**config.mk**
```make
export PLATFORM = asap7
export DESIGN_NAME = i2c_cmd_arbiter
export DESIGN_NICKNAME = d
export VERILOG_FILES = /design/src/rtl/i2c_cmd_arbiter.sv
export SDC_FILE = /design/constraint.sdc
export NUM_CORES = 1
export LEC_CHECK = 0
export ABC_AREA = 1
export BUFFER_PORTS_ARGS = -buffer_cell BUFx4_ASAP7_75t_R
export CAP_MARGIN = 20
export CELL_PAD_IN_SITES_DETAIL_PLACEMENT = 2
export CELL_PAD_IN_SITES_GLOBAL_PLACEMENT = 2
export CORE_ASPECT_RATIO = 1.1
export CORE_MARGIN = 1
export CORE_UTILIZATION = 35
export CORNER = TC
export CTS_CLUSTER_DIAMETER = 30
export CTS_CLUSTER_SIZE = 12
export DETAILED_ROUTE_END_ITERATION = 8
export PLACE_DENSITY_LB_ADDON = 0.25
export SLEW_MARGIN = 20
export SYNTH_ARGS = -nofsm -noshare
export SYNTH_HDL_FRONTEND = slang
export SYNTH_SLANG_ARGS = --single-unit
```
**constraint.sdc**
```tcl
# times in ps, capacitances in fF
create_clock -name clk_i -period 440 [get_ports clk_i]
set_input_delay 88 -clock clk_i [delete_from_list [all_inputs] [get_ports clk_i]]
set_output_delay 88 -clock clk_i [all_outputs]
set_load 2 [all_outputs]
```
**src/rtl/i2c_cmd_arbiter.sv**
```systemverilog
// Round-robin arbiter sharing one i2c_master_byte command port between N_REQ requesters.
// Ownership is held for a whole START..STOP transaction; a watchdog forces STOP on a stalled owner.
module i2c_cmd_arbiter #(
  parameter int unsigned N_REQ          = 2,
  parameter int unsigned DATA_WIDTH     = 8,
  parameter int unsigned TIMEOUT_CYCLES = 100000
) (
  input  logic                        clk_i,
  input  logic                        arstn_i,
  input  logic [N_REQ-1:0]            req_start_i,
  input  logic [N_REQ-1:0]            req_stop_i,
  input  logic [N_REQ-1:0]            req_read_i,
  input  logic [N_REQ-1:0]            req_write_i,
  input  logic [N_REQ-1:0]            req_ack_in_i,
  input  logic [N_REQ*DATA_WIDTH-1:0] req_din_i,
  output logic [DATA_WIDTH-1:0]       req_dout_o,
  output logic [N_REQ-1:0]            req_cmd_ack_o,
  output logic                        m_start_o,
  output logic                        m_stop_o,
  output logic                        m_read_o,
  output logic                        m_write_o,
  output logic                        m_ack_in_o,
  output logic [DATA_WIDTH-1:0]       m_din_o,
  input  logic [DATA_WIDTH-1:0]       m_dout_i,
  input  logic                        m_cmd_ack_i,
  output logic [N_REQ-1:0]            grant_o,
  output logic                        busy_o,
  output logic                        timeout_o
);

  localparam int unsigned IW = (N_REQ > 1) ? $clog2(N_REQ) : 1;
  localparam int unsigned CW = $clog2(TIMEOUT_CYCLES + 1);

  typedef enum logic [2:0] {
    ST_IDLE,
    ST_OWNED,
    ST_BUSY,
    ST_HOLD,
    ST_FSTOP
  } state_e;

  state_e           state_q, state_d;
  logic [IW-1:0]    owner_q, owner_d;
  logic [IW-1:0]    last_q, last_d;
  logic [N_REQ-1:0] grant_q, grant_d;
  logic [CW-1:0]    cnt_q, cnt_d;
  logic             timeout_q, timeout_d;

  logic [N_REQ-1:0] pend, cand;
  logic             own_start, own_stop, own_read, own_write, own_ack_in, own_pend;
  logic [DATA_WIDTH-1:0] own_din;

  assign pend = req_read_i | req_write_i | req_stop_i;
  assign cand = pend & req_start_i;

  assign own_start  = req_start_i[owner_q];
  assign own_stop   = req_stop_i[owner_q];
  assign own_read   = req_read_i[owner_q];
  assign own_write  = req_write_i[owner_q];
  assign own_ack_in = req_ack_in_i[owner_q];
  assign own_pend   = pend[owner_q];
  assign own_din    = req_din_i[owner_q*DATA_WIDTH +: DATA_WIDTH];

  // Round-robin: first START-bearing candidate after the previous owner, wrapping.
  logic          found;
  logic [IW-1:0] pick;
  int unsigned   idx;

  always_comb begin
    found = 1'b0;
    pick  = '0;
    idx   = 0;
    for (int unsigned k = 1; k <= N_REQ; k++) begin
      idx = (32'(last_q) + k) % N_REQ;
      if (!found && cand[IW'(idx)]) begin
        found = 1'b1;
        pick  = IW'(idx);
      end
    end
  end

  always_comb begin
    state_d       = state_q;
    owner_d       = owner_q;
    last_d        = last_q;
    grant_d       = grant_q;
    cnt_d         = '0;
    timeout_d     = 1'b0;
    m_start_o     = 1'b0;
    m_stop_o      = 1'b0;
    m_read_o      = 1'b0;
    m_write_o     = 1'b0;
    m_ack_in_o    = 1'b0;
    m_din_o       = '0;
    req_cmd_ack_o = '0;
    req_dout_o    = '0;

    case (state_q)
      ST_IDLE: begin
        if (found) begin
          owner_d       = pick;
          grant_d       = '0;
          grant_d[pick] = 1'b1;
          state_d       = ST_OWNED;
        end
      end
      ST_OWNED: begin
        m_start_o  = own_start;
        m_stop_o   = own_stop;
        m_read_o   = own_read;
        m_write_o  = own_write;
        m_ack_in_o = own_ack_in;
        m_din_o    = own_din;
        // A pending command beats a coincident watchdog expiry.
        if (own_pend) begin
          state_d = ST_BUSY;
        end else if (cnt_q == CW'(TIMEOUT_CYCLES - 1)) begin
          state_d = ST_FSTOP;
        end else begin
          cnt_d = cnt_q + 1'b1;
        end
      end
      ST_BUSY: begin
        m_start_o  = own_start;
        m_stop_o   = own_stop;
        m_read_o   = own_read;
        m_write_o  = own_write;
        m_ack_in_o = own_ack_in;
        m_din_o    = own_din;
        if (m_cmd_ack_i) begin
          req_cmd_ack_o = grant_q;
          req_dout_o    = m_dout_i;
          if (own_stop) begin
            state_d = ST_IDLE;
            last_d  = owner_q;
            grant_d = '0;
          end else begin
            state_d = ST_HOLD;
          end
        end
      end
      ST_HOLD: begin
        m_ack_in_o = own_ack_in;
        m_din_o    = own_din;
        state_d    = ST_OWNED;
      end
      ST_FSTOP: begin
        m_stop_o = 1'b1;
        if (m_cmd_ack_i) begin
          state_d   = ST_IDLE;
          timeout_d = 1'b1;
          last_d    = owner_q;
          grant_d   = '0;
        end
      end
      default: state_d = ST_IDLE;
    endcase
  end

  always_ff @(posedge clk_i or negedge arstn_i) begin
    if (!arstn_i) begin
      state_q   <= ST_IDLE;
      owner_q   <= '0;
      last_q    <= IW'(N_REQ - 1);
      grant_q   <= '0;
      cnt_q     <= '0;
      timeout_q <= 1'b0;
    end else begin
      state_q   <= state_d;
      owner_q   <= owner_d;
      last_q    <= last_d;
      grant_q   <= grant_d;
      cnt_q     <= cnt_d;
      timeout_q <= timeout_d;
    end
  end

  assign grant_o   = grant_q;
  assign busy_o    = (state_q != ST_IDLE);
  assign timeout_o = timeout_q;

endmodule
```
# Yosys cells after proc, flatten, opt, wreduce, memory -nomap -nowiden

Cells that the tools add are included.

Bits in read-only memories: 0
Memories kept: 0
Register bits: 25
Output and inout port bits: 27
Latch bits: 0
Logic and storage cells: 94
Bits of input ports: 37
Bits in writable memories: 0

Bitwise operators: 3
Shift operators: 1
Muxes and demuxes: 53
Multipliers: 0
Equality and inequality tests: 10
$add $sub $neg: 3
Div/mod/pow operators: 0
$lt $le $gt $ge: 5
Reductions and logical operators: 13

Operators by type and width:

| kind                  | count |
|---|---|
| $mux 17               | 3 |
| $mux 1                | 30 |
| $mux 8                | 3 |
| $add 17x1->17 const B | 1 |
| $eq 17x17->1 const B  | 1 |
| $shiftx 16x5->8       | 1 |
| $mux 3                | 5 |
| $pmux 3 s5            | 1 |
| $mux 2                | 7 |
| $lt 1x2->1 const B    | 4 |
| $ne 2x2->1 const B    | 4 |
| $reduce_and 4->1      | 2 |
| $eq 3x2->1 const B    | 2 |
| $pmux 2 s3            | 1 |
| $reduce_bool 3->1     | 2 |
| $reduce_and 5->1      | 1 |
| $or 2x2->2            | 2 |
| $pmux 1 s2            | 2 |
| $eq 3x1->1 const B    | 1 |
| $eq 3x3->1 const B    | 1 |
| $logic_not 3->1       | 1 |
| $ne 3x3->1 const B    | 1 |
| $reduce_or 3->1       | 1 |
| $add 1x1->1 const B   | 2 |
| 8 further kinds       | 9 |

# Depth between registers and ports, before layout

Gate-level depths: netlist (run 1).

Depth in word-level cells: 15
Depth in mapped cells: 8
Mapped depth without buffers: 8

# Least setup slack after synthesis (run 1)

Ideal clock, no wire load.

Path kind: reg2out
From: register state_q[0]
To: output port req_cmd_ack_o[0]
Arrival time: 201.1 ps
Slack: 150.9 ps
Stages on the path, launching flop included: 7
Path buffers: 2
Cell sequence: DFFASRHQNx1 BUFx2 NAND2x1 NOR2x1 BUFx2 NAND2x1 NOR2x1

Cells in the longest elaborated chain, start to end: 2

RTL lines:

| what                   | line | text |
|---|---|---|
| start, declared        | 42   | `state_e state_q, state_d;` |
| start signal, assigned | 169  | `state_q <= state_d;` |
| $eq 3x2->1             | 98   | `case (state_q)` |
| $mux 2                 | 98   |  |
| end, declared          | 17   | `output logic [N_REQ-1:0] req_cmd_ack_o,` |

Every way passes these cells.

# Worst setup path after layout (run 1)

From: register state_q[2]
To: output port req_cmd_ack_o[0]

The elaborated chain is that of the path after synthesis.

==> run metrics, run 1 <==
FMAX=~2500 MHz; Root Driver=BUFx2; Final Hold Viols=0; cells on worst reg2reg path=6; reg-to-reg endpoint=cnt_q[16]$_DFF_PN0_; largest net degree at the start of global routing=26; Inst Count DP=395; post-cts sizing count=0; Crit path largest cell delay=93 ps; CP Capture Type=primary output; Worst-path clk slew=43 ps; area leader, netlist=DFFASRHQNx1; 1st-iter DRT viols=between 40 and 50; Clock Latency Late Sink=50 ps; dpl hpwl=569 µm; first-pass GRT wire length=~1.1 mm; critical path's slowest cell=DFFASRHQNx1; post-synth top area share=32.3%; Slew headroom=65.0%; flop2flop setup slack=127 ps; Pre-antenna DRT Iters=2; # IOs=64; startpoint types=register; CTS Buf Count=3; Setup Buffers After CTS=0; setup violators final=0; Tmin final=approximately 400 ps; Warnings, synthesis=1; CTS Hold Buffers Added=0; Static Leakage=29.2 nW; H-tree levels=1; Crit Path Category=reg -> out; Avg Inst Size Synth=0.121 µm²; Die Ht=11.6 µm; Layout Skew=5.18 ps; status=completed; library cells used by synthesis=22; # Max-Cap Violations=0; Core ar.=82.2 µm²; FF/Latch Area=~9.5 µm²; RSZ-0062 raised after global routing=no; PwrDens=8580 nW/µm²; area delta synth->final=32.0%; Final Slew Violations=0; # nets final=~370; DRC viols=0; Reg-to-Reg Start=owner_q$_DFFE_PN0P_; CTS tree=built; Cell Chain, Critical Path=NAND2x1, NOR2x1, NAND2x1, NOR2x1, BUFx4; GRT Resource Usage Total=6.81%; vias in the first global route=2470; Max VDD drop=1.78 mV; setup TNS=0 ps; multi-input logic area=17.7 µm²; post-synthesis sequential area ratio=32.3%; Worst Hold Class=in -> async; mapped cell area=29.3 µm²; Area contributors post-synth=DFFASRHQNx1, NOR2x1, AND2x2; die width=10.7 µm; post-synthesis instance total=243; worst path arrival time=about 310 ps; Detail Route Antenna Nets=0; gr ovfl total=0; die area=approximately 120 µm²; share of layout cells above drive strength 1=between 30% and 40%; final worst path period share=between 90% and 100%; Core Rows=35; # diodes=0; clk buf depth=2; drt wl/cell=roughly 1.6 µm; Slew @ Worst Pin=about 110 ps; drt total wl=approximately 660 µm; vias per inst=5.58; # fillers=592; CTS Sinks=25; post-synthesis register bit count=25; initial core utilization=35.7%; total number of vias=2226; Port Buffer Count=63; CP Data Required Time=352 ps; gpl congestion=0.537; CP max FO=11; Finished Layout Cells=about 400
cell usage after synthesis, drive strengths merged:
master,instances
AO21,17
AOI211,1
OA21,3
NAND3,8
AND3,17
INV,34
OR3,2
AND4,1
NOR3,4
NAND2,27
OAI21,14
AOI21,9
AND2,33
XOR2,6
BUF,6
NOR2,34
TIEHI,1
XNOR2,1
DFFASRHQN,25
routing by layer:
layer / global-route usage (%) / wire, µm
M6: 0 / 0
M5: 1.64 / 25
M3: 15.0 / 335
M7: 0 / 0
M4: 3.24 / 60
M2: 13.1 / 234
registers in the layout, summed over array words and instances, names as in the netlist:
name	count
cnt_q	17
last_q	1
grant_o	2
owner_q	1
state_q	3
timeout_o	1
worst max-delay path by stage:
stage                           startpoint                to  slack [ps]
floorplan           state_q[0]$_DFFE_PN0P_  req_cmd_ack_o[0]         151
global placement    state_q[2]$_DFFE_PN0P_  req_cmd_ack_o[1]         107
detailed placement  state_q[2]$_DFFE_PN0P_  req_cmd_ack_o[0]         100
CTS                 state_q[2]$_DFFE_PN0P_  req_cmd_ack_o[0]          37
global route        state_q[2]$_DFFE_PN0P_  req_cmd_ack_o[0]          24
finish              state_q[2]$_DFFE_PN0P_  req_cmd_ack_o[0]          39
placed cells by master, fill, tap and decap left out, drive strengths merged:
master	synthesis	routed
AND2	33	33
AND3	17	17
AND4	1	1
AO21	17	17
AOI21	9	9
AOI211	1	1
BUF	6	68
DFFASRHQN	25	25
INV	34	34
NAND2	27	27
NAND3	8	8
NOR2	34	34
NOR3	4	4
OA21	3	3
OAI21	14	14
OR3	2	2
TIEHI	1	25
XNOR2	1	1
XOR2	6	6
metrics by stage:
stage,hold slack (ps),cell area (µm²),power (mW),setup slack (ps),utilization [%]
floorplan,61.3,30.4,0.236,151,-
global placement,66.5,38.4,0.305,107,46.7
detailed placement,67.5,38.4,0.308,100,46.7
CTS,37.9,38.7,0.337,37.3,47.1
global route,34.7,38.7,0.349,23.7,47.1
finish,37.4,38.7,0.332,38.9,47.1
report_power, final:
group	internal, mW	switching, mW	total (mW)
clock	0.00933	0.0201	0.0294
combinational	0.118	0.117	0.235
sequential	0.0569	0.0105	0.0674
total	0.185	0.147	0.332
worst max-delay path, delay by kind of cell (launching register included):
kind                   cells  cell delay (ps)
buffers and inverters      1               29
flip-flops                 1               93
AND/OR/NAND/NOR            4              140
final cells by class:
class                   count  share of cell area (%)
well taps                  70                    5.28
flip-flops and latches     25                    24.5
tie cells                  25                    2.83
clock buffers               4                   0.754
inverters                  34                    3.96
repair buffers             64                    16.8
multi-input cells         177                    45.9
cells by family after synthesis:
kind of cell / share of synthesized area [%]
simple gates: 40.8
compound gates: 15.9
buf+inv: 6.97
flops: 32.3
xor+xnor: 3.83
other cells: 0.149
(Power assumes the default switching activity.)
==> run 2, diff against run 1 <==
Clock period 440 ps to 510 ps, I/O delays scaled along.
==> run metrics, run 2 (synthesis results as in run 1) <==
Worst-path clk slew=between 40 and 50 ps; drt total wl=655 µm; FF/Latch Area=9.48 µm²; Pre-antenna DRT Iters=3; CTS tree=built; Port Buffer Count=63; initial core utilization=35.7%; CTS Buf Count=3; M4 WL=53 µm; final worst path period share=81.2%; Clock Latency Late Sink=51 ps; startpoint types=register; Core Rows=35; # nets final=around 370; Most flops, register=cnt_q; top sig layer=M5; H-tree levels=1; worst path arrival time=312 ps; CP Data Required Time=408 ps; setup violators final=0; first-pass GRT wire length=1.11 mm; CP max FO=11; CP startpoint=state_q[2]$_DFFE_PN0P_; DP Area=38.3 µm²; # fillers=between 500 and 600; Max VDD drop=1.44 mV; Die Ht=11.6 µm; Crit Path Category=reg -> out; die width=10.7 µm; area delta synth->final=31.7%; gpl congestion=0.540; total number of vias=2198; Final Slew Violations=0; dpl hpwl=563 µm; wl on M2=243 µm; Layout Skew=4.71 ps; largest net degree at the start of global routing=26; Reg-to-Reg Start=owner_q$_DFFE_PN0P_; vias per inst=5.52; GRT Resource Usage Total=slightly below 7%; M3 wire len=roughly 330 µm; PwrDens=7400 nW/µm²; fin area=approximately 39 µm²; vias in the first global route=2369; status=completed; most common cell after layout, fill and taps aside=BUFx4; Core ar.=around 80 µm²; Static Leakage=just under 30 nW; final core occ=47.0%; Cell Chain, Critical Path=NAND2x1, NOR2x1, NAND2x1, NOR2x1, BUFx4; Detail Route Antenna Nets=0; CP Capture Type=primary output; Final Hold Viols=0; # IOs=64; # Max-Cap Violations=0; Crit path largest cell delay=92 ps; Root Driver=BUFx2; drt wl/cell=roughly 1.6 µm; cells on worst reg2reg path=5; post-cts sizing count=0; WP buf/inv=1; critical path's slowest cell=DFFASRHQNx1; die area=124 µm²; Slew @ Worst Pin=109 ps; Crit path max-delay family=simple AND/OR/NAND/NOR gates; reg-to-reg endpoint=cnt_q[16]$_DFF_PN0_; Slew headroom=66.0%; max reg flops=17; multi-input logic area=17.7 µm²; Tmin final=414 ps; 1st-iter DRT viols=48; CTS Sinks=25; RSZ-0062 raised after global routing=no; Setup Buffers After CTS=0; flop2flop setup slack=170 ps; FMAX=2420 MHz; clk buf depth=2; gr ovfl total=0; setup TNS=0 ps; Worst Hold Class=in -> async; # diodes=0; CTS Hold Buffers Added=0; share of layout cells above drive strength 1=about a third; most frequent cells in the layout=BUFx4, NOR2x1, AND2x2; DRC viols=0
[run 2: cell types whose count changed in the layout (fill, tap and decap cells not counted), sizes merged]
cell,delta
BUF,-1
[run 2: per-layer routing]
layer | up-vias | track usage, %
M1 | 910 | -
M2 | 1164 | 14.2
M3 | 89 | 14.5
M4 | 35 | 2.85
M5 | 0 | 2.01
M6 | 0 | 0
M7 | - | 0
[run 2: layout make-up]
class                   instances  area share [%]
repair buffers                 63            16.7
well taps                      70            5.29
clock buffers                   4           0.755
flip-flops and latches         25            24.5
tie cells                      25            2.83
multi-input cells             177            46.0
inverters                      34            3.97
[run 2: metrics by stage]
step                worst slack (ps)  hold WS, ps  power, mW  instances
floorplan                        207         63.6      0.203        267
global placement                 162         66.4      0.261        394
detailed placement               157         67.2      0.264        394
CTS                             92.4         53.4      0.289        398
global route                    79.2         51.2      0.300        398
finish                          95.9         52.6      0.286        398
[run 2: power by group]
group / switching, mW / leakage (nW) / total, mW / internal, mW
Sequential: 0.0135 / 3.71 / 0.0626 / 0.0491
Combinational: 0.0964 / 25.1 / 0.197 / 0.101
Clock: 0.0176 / 0.273 / 0.0257 / 0.00804
Total: 0.128 / 29.1 / 0.286 / 0.158
[run 2: worst max path at each step]
stage	endpoint	slack [ps]	depth (start not counted)
6_report	req_cmd_ack_o[0]	96	5
5_1_grt	req_cmd_ack_o[0]	79	5
4_1_cts	req_cmd_ack_o[0]	92	5
3_5_place_dp	req_cmd_ack_o[0]	157	5
3_3_place_gp	req_cmd_ack_o[1]	162	5
2_1_floorplan	req_cmd_ack_o[0]	207	6
==> run 3, diff against run 2 <==
Settings changed: CORE_UTILIZATION 35 to 30.
Clock period 510 ps to 345 ps, I/O delays scaled along.
==> run metrics, run 3 (synthesis results as in run 1) <==
gpl congestion=approximately 0.54; RSZ-0062 raised after global routing=yes; M4 WL=49 µm; Worst Hold Class=in -> async; CTS Sinks=25; Slew headroom=about three quarters; setup violators final=0; largest net degree at the start of global routing=26; gr ovfl total=0; Cell Chain, Critical Path=BUFx3, AND2x2, AO21x1, AND2x2, BUFx4; cells on worst reg2reg path=8; fin area=~40 µm²; Detail Route Antenna Nets=0; CP Data Required Time=between 200 and 300 ps; wl on M2=around 260 µm; Root Driver=BUFx2; die area=141 µm²; worst path arrival time=roughly 270 ps; most frequent cells in the layout=BUFx4, NOR2x1, INVx1; vias in the first global route=2446; Crit Path Category=reg -> out; CTS tree=built; flop2flop setup slack=approximately 65 ps; dpl hpwl=around 560 µm; Die Ht=between 10 and 15 µm; Reg-to-Reg Start=cnt_q[9]$_DFF_PN0_; GRT M4 Usage=under 10%; max reg flops=17; Static Leakage=31.5 nW; Final Hold Viols=0; H-tree levels=1; Port Buffer Count=63; drt wl/cell=1.64 µm; area delta synth->final=37.4%; most common cell after layout, fill and taps aside=BUFx4; share of layout cells above drive strength 1=36.9%; drt total wl=679 µm; CP max FO=8; # diodes=0; total number of vias=2268; Critical Path Most Common Cell=AND2x2; # nets final=roughly 380; PwrDens=between 10000 and 15000 nW/µm²; Worst-path clk slew=48 ps; # Max-Cap Violations=0; Layout Skew=approximately 6.3 ps; Clock Latency Late Sink=53 ps; Max VDD drop=2.88 mV; Core ar.=96.4 µm²; die width=roughly 11 µm; GRT M2 Usage=12.3%; first-pass GRT wire length=1.11 mm; Final Slew Violations=0; setup TNS=0 ps; gr busiest metal=M3; clk buf depth=2; Most flops, register=cnt_q; M3 wire len=340 µm; DP Area=between 30 and 40 µm²; FMAX=2950 MHz; # IOs=64; Tmin final=339 ps; Core Rows=38; GRT Resource Usage Total=5.95%; final worst path period share=between 90% and 100%; total power=0.461 mW; Slew @ Worst Pin=76.2 ps; startpoint types=register; CP Capture Type=primary output; worst hold slack=around 16 ps; M3 Usage GRT=13.0%; critical path's slowest cell=DFFASRHQNx1; initial core utilization=between 30% and 40%; 1st-iter DRT viols=43; vias per inst=5.47; Crit path largest cell delay=95 ps; DRC viols=0; CTS Buf Count=3; status=completed; Pre-antenna DRT Iters=2; reg-to-reg endpoint=cnt_q[15]$_DFF_PN0_; CTS Hold Buffers Added=0
run 3: per-stage QoR:
stage          cells  setup WS, ps  utilization [%]
6_report         415          6.24             41.8
5_1_grt          415         -3.77             41.8
4_1_cts          409         0.376             40.7
3_5_place_dp     405          62.3             40.4
3_3_place_gp     405          66.3             40.4
2_1_floorplan    267          68.4                -
run 3: area by class of cell:
| cell class | count | area [µm²] |
|---|---|---|
| clock inverter | 1 | 0.0875 |
| tie | 25 | 1.09 |
| timing repair buffer | 74 | 7.64 |
| inverter | 34 | 1.55 |
| tap | 76 | 2.22 |
| multi-input combinational | 177 | 18.0 |
| clock buffer | 3 | 0.219 |
| sequential | 25 | 9.48 |
| fill | 654 | 56.1 |
run 3: what timing repair did:
action                                  4_1_cts  5_1_grt
endpoints found under the setup margin        0       16
setup buffers                                 0        5
gates resized for setup                       0       18
run 3: per-layer routing:
layer  part of all wire (%)  vias to the layer above
M7                        0                        -
M1                        -                      932
M2                       39                     1194
M3                       50                      108
M5                      3.7                        0
M6                        0                        0
M4                      7.2                       34
run 3: report_power, final:
part	leakage [nW]	internal [mW]	switching, mW	total (mW)
Sequential	3.71	0.0725	0.0139	0.0865
Clock	0.307	0.0105	0.0288	0.0394
Combinational	27.5	0.177	0.158	0.336
run 3: worst max path at each step:
stage | start | to | slack [ps] | cells past startpoint
6_report | owner_q$_DFFE_PN0P_ | m_din_o[4] | 6 | 5
3_3_place_gp | cnt_q[9]$_DFF_PN0_ | cnt_q[16]$_DFF_PN0_ | 66 | 8
4_1_cts | owner_q$_DFFE_PN0P_ | m_din_o[3] | 0.4 | 5
3_5_place_dp | cnt_q[9]$_DFF_PN0_ | cnt_q[16]$_DFF_PN0_ | 62 | 8
5_1_grt | owner_q$_DFFE_PN0P_ | m_din_o[3] | -4 | 5
2_1_floorplan | state_q[1]$_DFFE_PN0P_ | cnt_q[16]$_DFF_PN0_ | 68 | 5
run 3: critical path, delay by kind of cell, from the launching register on:
kind	cells	cell delay, ps
DFF	1	95
buffers and inverters	2	62
and+or+nand+nor	2	39
AOI/OAI and AO/OA	1	21
